==> src/rtl/ir_flag_unit.sv <==
// Instruction register and C/Z flag unit sitting beside the multicycle controller.
// It decodes IR fields, gates conditional writebacks and updates the flags at writeback.
module ir_flag_unit #(
  parameter int WIDTH = 16,
  parameter int CNT_W = 16
) (
  input  logic             clk,
  input  logic             reset,
  input  logic [WIDTH-1:0] memdata,
  input  logic             irwrite,
  input  logic             regwrite_in,
  input  logic [WIDTH-1:0] wb_data,
  input  logic             alu_carry,
  output logic [3:0]       op,
  output logic [1:0]       cz,
  output logic [2:0]       ra,
  output logic [2:0]       rb,
  output logic [2:0]       rc,
  output logic [WIDTH-1:0] imm6_se,
  output logic [WIDTH-1:0] imm9_se,
  output logic             regwrite,
  output logic             cond_ok,
  output logic             c_flag,
  output logic             z_flag,
  output logic [CNT_W-1:0] retired
);

  typedef enum logic [3:0] {
    OP_ADD  = 4'b0000,
    OP_ADI  = 4'b0001,
    OP_NAND = 4'b0010,
    OP_LW   = 4'b0100
  } op_e;

  localparam logic [CNT_W-1:0] CNT_ONE = {{(CNT_W-1){1'b0}}, 1'b1};

  logic [WIDTH-1:0] ir_q, ir_d;
  logic             c_q, c_d;
  logic             z_q, z_d;
  logic [CNT_W-1:0] retired_q, retired_d;
  logic             wb_zero;

  // Field decode is purely combinational from the held instruction.
  assign op      = ir_q[15:12];
  assign ra      = ir_q[11:9];
  assign rb      = ir_q[8:6];
  assign rc      = ir_q[5:3];
  assign cz      = ir_q[1:0];
  assign imm6_se = {{(WIDTH-6){ir_q[5]}}, ir_q[5:0]};
  assign imm9_se = {{(WIDTH-9){ir_q[8]}}, ir_q[8:0]};

  assign c_flag  = c_q;
  assign z_flag  = z_q;
  assign retired = retired_q;
  assign wb_zero = (wb_data == '0);

  // NOTE: every always_comb output gets a default first so no path leaves it
  // unassigned, which would otherwise infer a latch.
  always_comb begin
    cond_ok = 1'b1;
    case (op_e'(op))
      OP_ADD: begin
        case (cz)
          2'b10:   cond_ok = c_q;
          2'b01:   cond_ok = z_q;
          default: cond_ok = 1'b1;
        endcase
      end
      OP_NAND: begin
        case (cz)
          2'b10:   cond_ok = c_q;
          2'b01:   cond_ok = z_q;
          2'b11:   cond_ok = 1'b0;
          default: cond_ok = 1'b1;
        endcase
      end
      default: cond_ok = 1'b1;
    endcase
  end

  // Reset term keeps the write enable low throughout an asynchronous reset.
  assign regwrite = regwrite_in & cond_ok & reset;

  // Flag next-state decodes the IR held at this edge, not the one being loaded.
  always_comb begin
    c_d = c_q;
    z_d = z_q;
    if (regwrite) begin
      case (op_e'(op))
        OP_ADD, OP_ADI: begin
          c_d = alu_carry;
          z_d = wb_zero;
        end
        OP_NAND, OP_LW: begin
          z_d = wb_zero;
        end
        default: begin
          c_d = c_q;
          z_d = z_q;
        end
      endcase
    end
  end

  always_comb begin
    ir_d      = ir_q;
    retired_d = retired_q;
    if (irwrite) begin
      ir_d      = memdata;
      retired_d = retired_q + CNT_ONE;
    end
  end

  // NOTE: sequential state uses non-blocking assignments so every register
  // samples the pre-edge values, which is what makes same-edge IR load and
  // flag update see the old instruction.
  always_ff @(posedge clk or negedge reset) begin
    if (!reset) begin
      ir_q      <= '0;
      c_q       <= 1'b0;
      z_q       <= 1'b0;
      retired_q <= '0;
    end else begin
      ir_q      <= ir_d;
      c_q       <= c_d;
      z_q       <= z_d;
      retired_q <= retired_d;
    end
  end

endmodule

==> config.mk <==
export PLATFORM = asap7
export DESIGN_NAME = ir_flag_unit
export DESIGN_NICKNAME = d
export VERILOG_FILES = /design/src/rtl/ir_flag_unit.sv
export SDC_FILE = /design/constraint.sdc
export NUM_CORES = 1
export LEC_CHECK = 0
export ABC_CLOCK_PERIOD_IN_PS = 440
export BUFFER_PORTS_ARGS = -buffer_cell BUFx4_ASAP7_75t_R
export CAP_MARGIN = 25
export CORE_MARGIN = 1
export CORE_UTILIZATION = 51
export CORNER = BC
export CTS_CLUSTER_SIZE = 24
export DETAILED_ROUTE_END_ITERATION = 10
export PLACE_DENSITY = 0.95
export SYNTH_ARGS = -nofsm -noshare
export SYNTH_HDL_FRONTEND = slang
export SYNTH_SLANG_ARGS = --single-unit
==> constraint.sdc <==
# times in ps, capacitances in fF
create_clock -name clk -period 440 [get_ports clk]
set_input_delay 22 -clock clk [delete_from_list [all_inputs] [get_ports clk]]
set_output_delay 22 -clock clk [all_outputs]
set_load 5 [all_outputs]
==> asap7_excerpts/config.mk <==
# Excerpt of asap7/config.mk
# The design's config.mk overrides what is set with ?=.
export DONT_USE_CELLS          = *x1p*_ASAP7* *xp*_ASAP7*
export DONT_USE_CELLS          += SDF* ICG*
export IO_PLACER_H             ?= M4
export IO_PLACER_V             ?= M5
export PLACE_DENSITY ?= 0.60
export MIN_ROUTING_LAYER       ?= M2
export MIN_CLK_ROUTING_LAYER   ?= M4
export MAX_ROUTING_LAYER       ?= M7
==> asap7_excerpts/tech.lef <==
# Excerpt of asap7/lef/asap7_tech_1x_201209.lef
LAYER M1
  TYPE ROUTING ;
  DIRECTION VERTICAL ;
  PITCH 0.036 ;
  WIDTH 0.018 ;
END M1
LAYER M2
  TYPE ROUTING ;
  DIRECTION HORIZONTAL ;
  WIDTH 0.018 ;
  PITCH 0.045 0.036 ;
END M2
LAYER M3
  TYPE ROUTING ;
  DIRECTION VERTICAL ;
  PITCH 0.036 ;
  WIDTH 0.018 ;
END M3
LAYER M4
  TYPE ROUTING ;
  DIRECTION HORIZONTAL ;
  PITCH 0.048 ;
  WIDTH 0.024 ;
END M4
LAYER M5
  TYPE ROUTING ;
  DIRECTION VERTICAL ;
  PITCH 0.048 ;
  WIDTH 0.024 ;
END M5
LAYER M6
  TYPE ROUTING ;
  DIRECTION HORIZONTAL ;
  PITCH 0.064 ;
  WIDTH 0.032 ;
END M6
LAYER M7
  TYPE ROUTING ;
  DIRECTION VERTICAL ;
  PITCH 0.064 ;
  WIDTH 0.032 ;
  TYPE ROUTING ;
  DIRECTION VERTICAL ;
END M7
# Excerpt of asap7/lef/asap7sc7p5t_28_R_1x_220121a.lef
SITE asap7sc7p5t
  CLASS CORE ;
  SIZE 0.054 BY 0.270 ;
END asap7sc7p5t
==> asap7_excerpts/setRC.tcl <==
# Excerpt of asap7/setRC.tcl
# kohm/um and fF/um, for estimates until the routed wires are extracted.
set_layer_rc -layer M2 -resistance 4.62311E-02 -capacitance 1.84542E-01
set_layer_rc -layer M3 -resistance 3.63251E-02 -capacitance 1.53955E-01
set_layer_rc -layer M4 -resistance 2.03083E-02 -capacitance 1.89434E-01
set_layer_rc -layer M5 -resistance 1.93005E-02 -capacitance 1.71593E-01
set_layer_rc -layer M6 -resistance 1.18619E-02 -capacitance 1.76146E-01
set_layer_rc -layer M7 -resistance 1.25311E-02 -capacitance 1.47030E-01
set_wire_rc -signal -resistance 3.23151E-02 -capacitance 1.73323E-01
set_wire_rc -clock -resistance 5.13971E-02 -capacitance 1.44549E-01
==> asap7_excerpts/cells.lib <==
/* Excerpt of the cell library that the flow read, with its values unchanged. It holds, for a
   selection of cell families, the type with the most total area after synthesis of the first run.
   It also covers part of the worst setup path after layout of the first run. Some of that path's
   arcs have their delay table, in full. Units and nominal conditions, the same in each file, are
   given once. Other cells, attributes and tables are omitted. */
/* asap7/lib/NLDM/asap7sc7p5t_AO_RVT_FF_nldm_211120.lib.gz */
library (asap7sc7p5t_AO_RVT_FF_nldm_211120) {
  delay_model : table_lookup;
  capacitive_load_unit (1,ff);
  leakage_power_unit : "1pW";
  time_unit : "1ps";
  voltage_unit : "1V";
  nom_temperature : 0;
  nom_voltage : 0.77;
  operating_conditions (PVT_0P77V_0C) {
    process : 1;
    temperature : 0;
    voltage : 0.77;
  }
  cell (AO21x1_ASAP7_75t_R) {
    area : 0.08748;
    leakage_power () {
      value : 82.0151;
    }
    pin (Y) {
      direction : output;
      function : "(A1 * A2) + (B)";
      max_capacitance : 46.08;
    }
    pin (A1) {
      direction : input;
      capacitance : 0.620008;
    }
    pin (A2) {
      direction : input;
      capacitance : 0.634173;
    }
    pin (B) {
      direction : input;
      capacitance : 0.634463;
    }
  }
}
/* asap7/lib/NLDM/asap7sc7p5t_INVBUF_RVT_FF_nldm_220122.lib.gz */
library (asap7sc7p5t_INVBUF_RVT_FF_nldm_211120) {
  lu_table_template (delay_template_7x7_x1) {
    variable_1 : input_net_transition;
    variable_2 : total_output_net_capacitance;
  }
  cell (BUFx2_ASAP7_75t_R) {
    area : 0.0729;
    leakage_power () {
      value : 86.9786;
    }
    pin (Y) {
      direction : output;
      function : "A";
      max_capacitance : 92.16;
    }
    pin (A) {
      direction : input;
      capacitance : 0.577042;
    }
  }
  cell (INVx1_ASAP7_75t_R) {
    area : 0.04374;
    pin (Y) {
      direction : output;
      function : "!A";
      max_capacitance : 46.08;
      timing () {
        related_pin : "A";
        timing_sense : negative_unate;
        timing_type : combinational;
        cell_rise (delay_template_7x7_x1) {
          index_1 ("5, 10, 20, 40, 80, 160, 320");
          index_2 ("0.72, 1.44, 2.88, 5.76, 11.52, 23.04, 46.08");
          values ( \
            "5.14806, 7.10554, 10.9386, 18.4988, 33.611, 63.8098, 124.057", \
            "6.61307, 8.77241, 12.5882, 20.1878, 35.2695, 65.3812, 125.717", \
            "8.68634, 11.5546, 16.0743, 23.6779, 38.7117, 68.7532, 129.057", \
            "11.5826, 15.3862, 21.4407, 30.6086, 45.8807, 76.0423, 136.01", \
            "15.5679, 20.7902, 28.861, 41.2033, 59.6935, 89.9615, 149.886", \
            "21.3729, 28.3053, 39.0587, 55.8996, 80.5968, 117.616, 178.899", \
            "30.1036, 39.2435, 53.6985, 75.924, 109.691, 159.007, 233.942" \
          );
        }
      }
    }
    pin (A) {
      direction : input;
      capacitance : 0.683716;
    }
  }
}
/* asap7/lib/NLDM/asap7sc7p5t_SIMPLE_RVT_FF_nldm_211120.lib.gz */
library (asap7sc7p5t_SIMPLE_RVT_FF_nldm_250407) {
  lu_table_template (delay_template_7x7) {
    variable_1 : input_net_transition;
    variable_2 : total_output_net_capacitance;
  }
  cell (AND2x2_ASAP7_75t_R) {
    area : 0.08748;
    cell_leakage_power : 91.3895;
    leakage_power () {
      value : 91.3895;
    }
    pin (Y) {
      direction : output;
      function : "(A * B)";
      max_capacitance : 92.16;
    }
    pin (A) {
      direction : input;
      capacitance : 0.565527;
    }
    pin (B) {
      direction : input;
      capacitance : 0.577011;
    }
  }
  cell (AND3x1_ASAP7_75t_R) {
    area : 0.08748;
    pin (Y) {
      direction : output;
      function : "(A * B * C)";
      max_capacitance : 46.08;
      timing () {
        related_pin : "C";
        timing_sense : positive_unate;
        timing_type : combinational;
        cell_rise (delay_template_7x7) {
          index_1 ("5, 10, 20, 40, 80, 160, 320");
          index_2 ("0.72, 1.44, 2.88, 5.76, 11.52, 23.04, 46.08");
          values ( \
            "17.1344, 19.7394, 24.1915, 32.1907, 47.435, 77.6336, 137.918", \
            "17.804, 20.4043, 24.8589, 32.8505, 48.1122, 78.3154, 138.603", \
            "19.0026, 21.6116, 26.0782, 34.0846, 49.3432, 79.5548, 139.834", \
            "20.7297, 23.4116, 27.9541, 36.0842, 51.4143, 81.6178, 141.896", \
            "23.4045, 26.1564, 30.7353, 38.9204, 54.353, 84.6764, 144.965", \
            "27.0181, 29.9648, 34.7576, 43.1155, 58.604, 88.9535, 149.403", \
            "31.4445, 34.7351, 39.9432, 48.6956, 64.5387, 95.1238, 155.654" \
          );
        }
      }
    }
    pin (A) {
      direction : input;
      capacitance : 0.653322;
    }
    pin (B) {
      direction : input;
      capacitance : 0.612447;
    }
    pin (C) {
      direction : input;
      capacitance : 0.645417;
    }
  }
}
/* asap7/lib/NLDM/asap7sc7p5t_SEQ_RVT_FF_nldm_220123.lib */
library (asap7sc7p5t_SEQ_RVT_FF_nldm_220123) {
  lu_table_template (delay_template_7x7) {
    variable_1 : input_net_transition;
    variable_2 : total_output_net_capacitance;
  }
  cell (DFFASRHQNx1_ASAP7_75t_R) {
    area : 0.37908;
    leakage_power () {
      value : 190.671;
    }
    pin (QN) {
      direction : output;
      function : "IQN";
      max_capacitance : 46.08;
      timing () {
        related_pin : "CLK";
        timing_sense : non_unate;
        timing_type : rising_edge;
        cell_fall (delay_template_7x7) {
          index_1 ("5, 10, 20, 40, 80, 160, 320");
          index_2 ("0.72, 1.44, 2.88, 5.76, 11.52, 23.04, 46.08");
          values ( \
            "36.5224, 40.4407, 46.7566, 56.3899, 71.9257, 99.6584, 153.253", \
            "38.0546, 41.9779, 48.2945, 57.9249, 73.4601, 101.169, 154.744", \
            "40.8568, 44.7739, 51.0991, 60.73, 76.2625, 103.966, 157.508", \
            "45.0069, 48.9207, 55.2367, 64.8754, 80.4174, 108.155, 161.747", \
            "50.5199, 54.4289, 60.7485, 70.3828, 85.9414, 113.695, 167.257", \
            "57.7569, 61.6462, 67.9493, 77.5765, 93.1119, 120.851, 174.49", \
            "66.8251, 70.6945, 76.9778, 86.5942, 102.135, 129.85, 183.41" \
          );
        }
      }
    }
    pin (CLK) {
      direction : input;
      capacitance : 0.503152;
    }
    pin (D) {
      direction : input;
      capacitance : 0.623429;
    }
    pin (RESETN) {
      direction : input;
      capacitance : 0.802909;
    }
    pin (SETN) {
      direction : input;
      capacitance : 1.16446;
    }
    ff (IQN,IQNN) {
      clear : "!SETN";
      clocked_on : "CLK";
      next_state : "!D";
      preset : "!RESETN";
    }
  }
}
; ---- Cells and area after synthesis of the first run, for the excerpt's cell types
[synth_cell_usage]
columns = lib_cell, count, area_um2
row1 = DFFASRHQNx1, 34, 12.889
row2 = BUFx2, 33, 2.406
row3 = AND2x2, 18, 1.575
row4 = AO21x1, 18, 1.575
row5 = INVx1, 36, 1.575
row6 = AND3x1, 3, 0.262
row7 = types not in the excerpt (19), 52, 6.167
row8 = all cells, 194, 26.448

; ---- Cell delays on the worst setup path of the routed design of the first run
; Loads are pin plus wire capacitance. Wire resistance can move a delay away from a plain table lookup.
[layout_path_start]
path_kind = reg-to-output
launch_clock_arrival_ps = 37.7
[layout_path_arcs]
columns = lib_cell, pins, edges, wire_delay_in_ps, input_transition_ps, fanout, output_load_fF, arc_delay_ps
row1 = DFFASRHQNx1, CLK -> QN, rise -> fall, 0.0, 23.4, 3, 2.59, 50.4
row2 = INVx1, A -> Y, fall -> rise, 0.3, 25.8, 5, 3.81, 20.1
row3 = AND4x1, D -> Y, rise -> rise, 0.2, 28.5, 1, 1.80, 27.8
row4 = NOR3x1, A -> Y, rise -> fall, 0.2, 17.5, 3, 2.61, 15.0
row5 = INVx1, A -> Y, fall -> rise, 0.2, 21.3, 4, 3.35, 17.5
row6 = AND3x1, C -> Y, rise -> rise, 0.2, 24.6, 1, 0.61, 19.0
row7 = BUFx4, A -> Y, rise -> rise, 0.0, 9.4, 1, 5.27, 21.3
[layout_path_end]
t_arrival_ps = 210.5
required_ps = 418.0
slack_ps = 207.5

==> results of run 1 <==
[cells by family (layout without fill, tap and decap cells)]
group                    Yosys count  after routing  share of synthesized area
buffers and inverters             72            151                      0.165
AND/OR/NAND/NOR                   49             49                      0.175
flip-flops                        34             34                      0.487
AO/OA/AOI/OAI                     26             26                     0.0976
XOR/XNOR                          11             11                     0.0678
adder cells (fa/ha/maj)            1              1                    0.00496
other                              1             34                    0.00165
[metal layers]
layer  track usage  vias up  share of wire
M3           0.183      175           0.48
M4          0.0376       59           0.12
M2           0.187      995           0.32
M5          0.0417        0          0.072
M6               0        0              0
M7               0        -              0
M1               -      765              -
[path summary, 6_finish.rpt]
kind                                    startpoint  cells after the start  slack, ps                 endpoint
max                            ir_q[1]$_DFFE_PN0P_                      6        207                 regwrite
min                                    memdata[10]                      3         10     ir_q[10]$_DFFE_PN0P_
max reg2reg                 retired[0]$_DFFE_PN0P_                      4        241  retired[12]$_DFFE_PN0P_
min reg2reg                retired[15]$_DFFE_PN0P_                      2         43  retired[15]$_DFFE_PN0P_
max in group asynchronous                    reset                      3        404      ir_q[8]$_DFFE_PN0P_
min in group asynchronous                    reset                      3         14  retired[13]$_DFFE_PN0P_
[report_power, final]
group | switching [mW] | internal (mW)
sequential | 0.0268 | 0.136
clock | 0.0400 | 0.0471
combinational | 0.116 | 0.110
total | 0.182 | 0.293
[layout by cell type (no fill, tap or decap), drive strengths merged]
cell	count
BUF	113
AOI21	1
AO211	1
AND2	18
OA21	4
AO21	18
AND5	1
OR4	8
MAJ	1
AND3	3
XNOR2	11
NOR2	4
OR5	4
INV	38
TIEHI	34
NAND2	3
DFFASRHQN	34
OAI21	1
NOR3	1
AND4	1
AO22	1
OR3	6
[state kept, by name, summed over array words and instances, names as in the netlist]
register and flops:
retired 16, c_flag 1, z_flag 1, ir_q 16
[through the flow]
step	std cells	power, mW	area [um^2]
CTS	356	0.476	38.2
finish	358	0.475	38.3
global placement	347	0.388	37.2
floorplan	227	0.313	27.9
detailed placement	347	0.391	37.2
global route	358	0.489	38.3
[area by class of cell]
| type | count | area [um^2] |
|---|---|---|
| Tap cell | 52 | 1.52 |
| Inverter | 37 | 1.68 |
| Clock inverter | 1 | 0.0729 |
| Fill cell | 218 | 11.7 |
| Sequential cell | 34 | 12.9 |
| Multi-Input combinational cell | 87 | 9.14 |
| Tie cell | 34 | 1.49 |
| Clock buffer | 7 | 0.831 |
| Timing Repair Buffer | 106 | 10.7 |
[critical path, stage by stage (launching register included)]
cell	delay (ps)
DFFASRHQNx1	50
INVx1	20
AND4x1	28
NOR3x1	15
INVx1	18
AND3x1	19
BUFx4	21
==> metrics.cfg, run 1 <==
[hold_path]
hp-class=in2reg

[power]
p_leak_nw=19.9
peakVddDrop_uv=2930
power.density_nw_per_um2=12400

[route]
wl_m4_um=73
vias_per_cell=5.57
wirelength_um=610
drc=0
wl_m2_um=196
dr_wl_m3_um=295
wl_per_cell_um=1.70
detail_route.first_pass.iterations=2
num_vias=1994
first_iter_violations=41
postRouteAntennaNets=0

[critical_path]
crit_fanout=5
arrival_ps=211
required_ps=418
critical_path_class=reg2out
start_kind=register
critPathCaptureType=output pin

[sta]
hold_viol=0
finalCritPeriodShare=0.528
fin_setup_tns_ps=0
maxSlewViolCount=0
slew-limit-headroom=0.786
fmax_mhz=4300
holdWs_ps=10.3
rsz0062_at_grt=false
fin_ws_ps=207
fin_skew_ps=2.72
period_needed_ps=233
setup_viol=0
worst_slew_pin_slew_ps=68.5

[job]
max_cap_violations=0

[synth]
yosys-top-cells-count=INVx1 (36), DFFASRHQNx1 (34), BUFx2 (33)
synth.most_common_cell=INVx1
synth.largest_area_cell=DFFASRHQNx1
synthTopCellsByArea=DFFASRHQNx1 (49%), BUFx2 (9.1%), AND2x2 (6.0%)
async_flop_share=1.00
ys_ff_latch=34
syn-instance-count=194
netlist_area_um2=26.4
yosysWarnings=1
synthFlopType=DFFASRHQNx1
yosysTopAreaCellShare=0.487
yosysSeqAreaShare=0.487
syn_avg_cell_area_um2=0.136
ys_types=25

[cts]
post_cts_resized=0
cts.htree.levels=2
postCtsHoldBufs=1
clockRootBuffer=BUFx2
clkLatencyLatePin_ps=38
cts.clk_slew.worst_paths_ps=23
cts_setup_buffers=0
cts_tree=built
max-clock-path-buffers=2
cts_sinks=34
cts_buffers=5

[layout]
layout-drive-gt1-share=0.484
area_growth_pct=45.0
antenna_cells=0
nNetsFinal=342
fin_util=0.766

[placement]
gp_congestion=0.514
portBuffers=103
detailedPlace.worstSlack_ps=227
post-dp-hpwl_um=488

[global_route]
grt_pass1_wl_um=981
grt.overflow.total=0
grt_max_degree=38
grt.total_usage=0.0916
grt_pass1_vias=1946

[floorplan]
die_h_um=9.20
io_pins=104
rows=26
die_w_um=9.20
die_area_um2=84.7
coreArea_um2=50.0
start_util=0.529

[run_status]
status=finished clean

Power figures use the tool's default switching activity.
==> run 2, diff against run 1 <==
ABC_AREA = 1   (was unset)
ABC_CLOCK_PERIOD_IN_PS = 220   (was 440)
CORE_UTILIZATION = 49   (was 51)
PLACE_DENSITY = 0.93   (was 0.95)
clock period = 220 ps   (was 440 ps; I/O delays follow)
==> run 2 against run 1 <==
Utilization down 2.6 points. Clock skew up 1.2 ps. Design area up 13%. Non-clock buffer count up 29. Sequential cell count unchanged. Clock power up 31%. Hold slack worse by 8.3 ps. Highest routed layer unchanged. First-iteration DRC count down 9.8%. Sequential share of layout area down 4.0 points. Sequential power up 80%. Via count up 16%. Total power up 82%.
==> metrics.cfg, run 2 <==
[sta]
setup_viol=0
slew-limit-headroom=0.629
holdWs_ps=2.07
fmax_mhz=4990
fin_skew_ps=3.97
maxSlewViolCount=0
period_needed_ps=200
fin_setup_tns_ps=0
worst_slew_pin_slew_ps=119
rsz0062_at_grt=false
hold_viol=0
finalCritPeriodShare=0.911

[layout]
antenna_cells=0
layout_commonest_cell=BUFx4
area_growth_pct=45.2
fill_cells=285
final_cell_mix=BUFx4 (103), INVx1 (41), BUFx2 (39), DFFASRHQNx1 (34), TIEHIx1 (34)
layout-drive-gt1-share=0.463
nNetsFinal=402

[synth]
async_flop_share=1.00
synthTopCellsByArea=DFFASRHQNx1 (43%), BUFx2 (8.3%), NOR2x1 (7.6%)
synth.largest_area_cell=DFFASRHQNx1
ys_ff_latch=34
syn_avg_cell_area_um2=0.133
yosysWarnings=1
syn-instance-count=226
ys_types=30
synth.most_common_cell=INVx1
yosys-top-cells-count=INVx1 (41), BUFx2 (34), DFFASRHQNx1 (34)
yosysSeqAreaShare=0.430
yosysTopAreaCellShare=0.430
synthFlopType=DFFASRHQNx1
netlist_area_um2=30.0

[route]
num_vias=2317
wl_per_cell_um=1.50
wl_m4_um=58
wirelength_um=630
detail_route.first_pass.iterations=3
drc=0
postRouteAntennaNets=0
wl_m2_um=200
first_iter_violations=37
dr_wl_m3_um=314
vias_per_cell=5.50

[power]
power_mw=0.863
p_leak_nw=22.5
p_int_mw=0.489
seqPwrFrac=0.338
power.share.clock=0.132
swShare=0.434
power.density_nw_per_um2=19800
power_frac_comb=0.530
peakVddDrop_uv=4560
p_switching_mw=0.375

[global_route]
grt_max_degree=37
grt_pass1_wl_mm=1.01
grt.overflow.total=0
grt_pass1_vias=2247
grt.total_usage=0.0801

[run_status]
status=finished clean

[cts]
cts.htree.levels=2
cts_sinks=34
cts.clk_slew.worst_paths_ps=21
cts_buffers=5
max-clock-path-buffers=2
cts_tree=built
clkLatencyLatePin_ps=38
clockRootBuffer=BUFx2

[placement]
gp_congestion=0.536
post-dp-hpwl_um=486
portBuffers=103

[critical_path]
critPathCaptureType=output pin
required_ps=209
start_kind=register
critical_path_class=reg2out
arrival_ps=189
crit_fanout=3

[floorplan]
die_h_um=9.82
die_w_um=9.82
rows=28
start_util=0.510
die_area_um2=96.4
coreArea_um2=58.8
io_pins=104

[job]
max_cap_violations=0

[hold_path]
hp-class=in2reg

==> run 2: cell count changes after synthesis, sizes merged, moves of 6 or more <==
cell | previous run | this run
OR3 | 6 | 0
AOI21 | 1 | 9
NAND2 | 3 | 16
NOR2 | 4 | 29
XOR2 | 0 | 6
INV | 37 | 46
AND2 | 18 | 5
XNOR2 | 11 | 1
OAI21 | 1 | 10
==> run 2: logic make-up after synthesis <==
family | synth area share
xor+xnor | 0.0384
simple gates | 0.233
compound gates | 0.130
other cells | 0.00146
flops | 0.430
buf+inv | 0.167
==> run 2: final timing paths <==
check                                  startpoint                 endpoint  slack (ps)  depth (start not counted)
setup / recovery             ir_q[12]$_DFFE_PN0P_                 regwrite          20                          5
min in group asynchronous                   reset      ir_q[4]$_DFFE_PN0P_          17                          3
setup reg to reg           retired[1]$_DFFE_PN0P_  retired[15]$_DFFE_PN0P_          49                          6
max in group asynchronous                   reset  retired[10]$_DFFE_PN0P_         171                          3
hold / removal                         memdata[5]      ir_q[5]$_DFFE_PN0P_           2                          3
hold reg to reg            retired[8]$_DFFE_PN0P_   retired[8]$_DFFE_PN0P_          44                          1
==> run 2: critical path: stages, from the launching register on <==
cell         delay (ps)
DFFASRHQNx1          58
NAND2x1              26
INVx1                10
AOI21x1              14
AOI21x1              17
BUFx4                27
==> run 2: power by group through the flow <==
stage          clock [mW]  combinational, mW  sequential [mW]
3_3_place_gp            0              0.442            0.296
6_report            0.114              0.458            0.292
5_1_grt             0.121              0.474            0.295
2_1_floorplan           0              0.318            0.293
3_5_place_dp            0              0.445            0.298
4_1_cts             0.116              0.455            0.292
==> run 2: final cells by class <==
class | instances | area, um^2 | area share
flip-flops and latches | 34 | 12.9 | 0.296
inverters | 46 | 2.13 | 0.0489
repair buffers | 135 | 12.8 | 0.295
tie cells | 34 | 1.49 | 0.0342
well taps | 56 | 1.63 | 0.0375
clock buffers | 7 | 0.510 | 0.0117
multi-input cells | 109 | 12.0 | 0.276
==> run 2: per-stage QoR <==
| step | util | std cells | worst slack, ps | instance area (um^2) |
|---|---|---|---|---|
| finish | 0.740 | 421 | 19.5 | 43.5 |
| global placement | 0.692 | 382 | 54.8 | 40.7 |
| floorplan | - | 259 | 60.2 | 31.4 |
| global route | 0.740 | 421 | 12.1 | 43.5 |
| detailed placement | 0.692 | 382 | 51.5 | 40.7 |
| CTS | 0.725 | 409 | 19.7 | 42.6 |
==> run 2: layer usage <==
| metal | share of wire | global-route usage |
|---|---|---|
| M7 | 0 | 0 |
| M6 | 0 | 0 |
| M5 | 0.089 | 0.0477 |
| M4 | 0.092 | 0.0345 |
| M3 | 0.50 | 0.160 |
| M2 | 0.32 | 0.152 |
==> run 2: timing repair <==
action                                 in CTS  in global routing
hold buffers                               20                 12
gates resized for setup                     0                  0
endpoints found under the hold margin      51                 12
setup buffers                               0                  0
==> run 3, diff against run 2 <==
SETUP_SLACK_MARGIN = 20.0   (was unset)
==> run 3 against run 2 <==
Sequential share of layout area shrank 0.069 points. Die area stayed put. Register-to-register slack about the same. Critical endpoint unchanged.
==> metrics.cfg, run 3 (synthesis gave the netlist of run 2 again) <==
[cts]
max-clock-path-buffers=2
cts_sinks=34
cts_tree=built
cts.clk_slew.worst_paths_ps=21
clkLatencyLatePin_ps=38
cts.htree.levels=2
cts_buffers=5
clockRootBuffer=BUFx2

[route]
num_vias=2295
postRouteAntennaNets=0
drc=0
wl_per_cell_um=1.50
first_iter_violations=33
vias_per_cell=5.44
wirelength_um=632
detail_route.first_pass.iterations=3

[layout]
fill_cells=288
layout_commonest_cell=BUFx4
multi_input_area_um2=12.0
area_growth_pct=45.5
antenna_cells=0
fin_util=0.742
regArea_um2=12.9
layout-drive-gt1-share=0.464
fin_area_um2=43.6
final_cell_mix=BUFx4 (102), INVx1 (41), BUFx2 (39), DFFASRHQNx1 (34), TIEHIx1 (34)
nNetsFinal=403

[critical_path]
arrival_ps=179
required_ps=209
crit_fanout=3
critPathCaptureType=output pin
critical_path_class=reg2out
start_kind=register

[hold_path]
hp-class=in2reg

[floorplan]
start_util=0.510
io_pins=104
coreArea_um2=58.8
die_area_um2=96.4
die_w_um=9.82
rows=28
die_h_um=9.82

[sta]
fmax_mhz=5250
fin_skew_ps=3.94
maxSlewViolCount=0
rsz0062_at_grt=false
period_needed_ps=190
slew-limit-headroom=0.637
worst_slew_pin_slew_ps=116
fin_setup_tns_ps=0
hold_viol=0
setup_viol=0
finalCritPeriodShare=0.865
holdWs_ps=2.16

[global_route]
grt_pass1_vias=2263
grt_max_degree=37
grt.overflow.total=0
grt.total_usage=0.0804
grt_pass1_wl_mm=1.02

[power]
power.density_nw_per_um2=19800
peakVddDrop_uv=4560
p_leak_nw=22.6
power_mw=0.864

[placement]
portBuffers=103
gp_congestion=0.536
place_area_um2=40.7
post-dp-hpwl_um=486

[run_status]
status=finished clean

[job]
max_cap_violations=0

[run 3: metrics by stage]
step,setup WS [ps],std cells
after global routing,22.8,422
final,29.6,422
after global placement,54.8,382
after detailed placement,51.5,382
after CTS,26.7,410
after floorplan,60.2,259
[run 3: timing repair]
action	4_1_cts	5_1_grt
endpoints found under the hold margin	51	12
hold buffers	20	12
pin swaps	0	0
setup buffers	1	0
resized for setup	0	1
setup endpoints to repair	1	1
[run 3: critical path, stage by stage (launching register included)]
cell         delay, ps
DFFASRHQNx1         47
BUFx3               20
INVx4                6
AOI21x1              9
NAND2x2             14
INVx2                8
AOI21x1             17
BUFx4f              20
[run 3: path summary, 6_finish.rpt]
check | startpoint | endpoint | slack [ps] | depth (start not counted)
max in group asynchronous | reset | retired[10]$_DFFE_PN0P_ | 172 | 3
min reg2reg | retired[8]$_DFFE_PN0P_ | retired[8]$_DFFE_PN0P_ | 45 | 1
max | ir_q[12]$_DFFE_PN0P_ | regwrite | 30 | 7
min | memdata[5] | ir_q[5]$_DFFE_PN0P_ | 2 | 3
min in group asynchronous | reset | ir_q[3]$_DFFE_PN0P_ | 19 | 3
max reg2reg | retired[1]$_DFFE_PN0P_ | retired[15]$_DFFE_PN0P_ | 49 | 6
[run 3: layout make-up]
type,count,share of cell area
Clock buffer,7,0.0117
Inverter,46,0.0488
Multi-Input combinational cell,109,0.275
Sequential cell,34,0.296
Tap cell,56,0.0374
Tie cell,34,0.0341
Timing Repair Buffer,136,0.297
[run 3: report_power, final]
group	switching, mW	internal, mW	leakage (nW)	total (mW)
Sequential	0.0490	0.242	3.86	0.291
Clock	0.0713	0.0422	0.304	0.114
Combinational	0.254	0.205	18.4	0.459
Total	0.374	0.489	22.6	0.864
[run 3: routing by layer]
metal	GRT usage	routed length, um
M3	0.160	318
M4	0.0345	61
M2	0.153	196
M7	0	0
M6	0	0
M5	0.0477	55
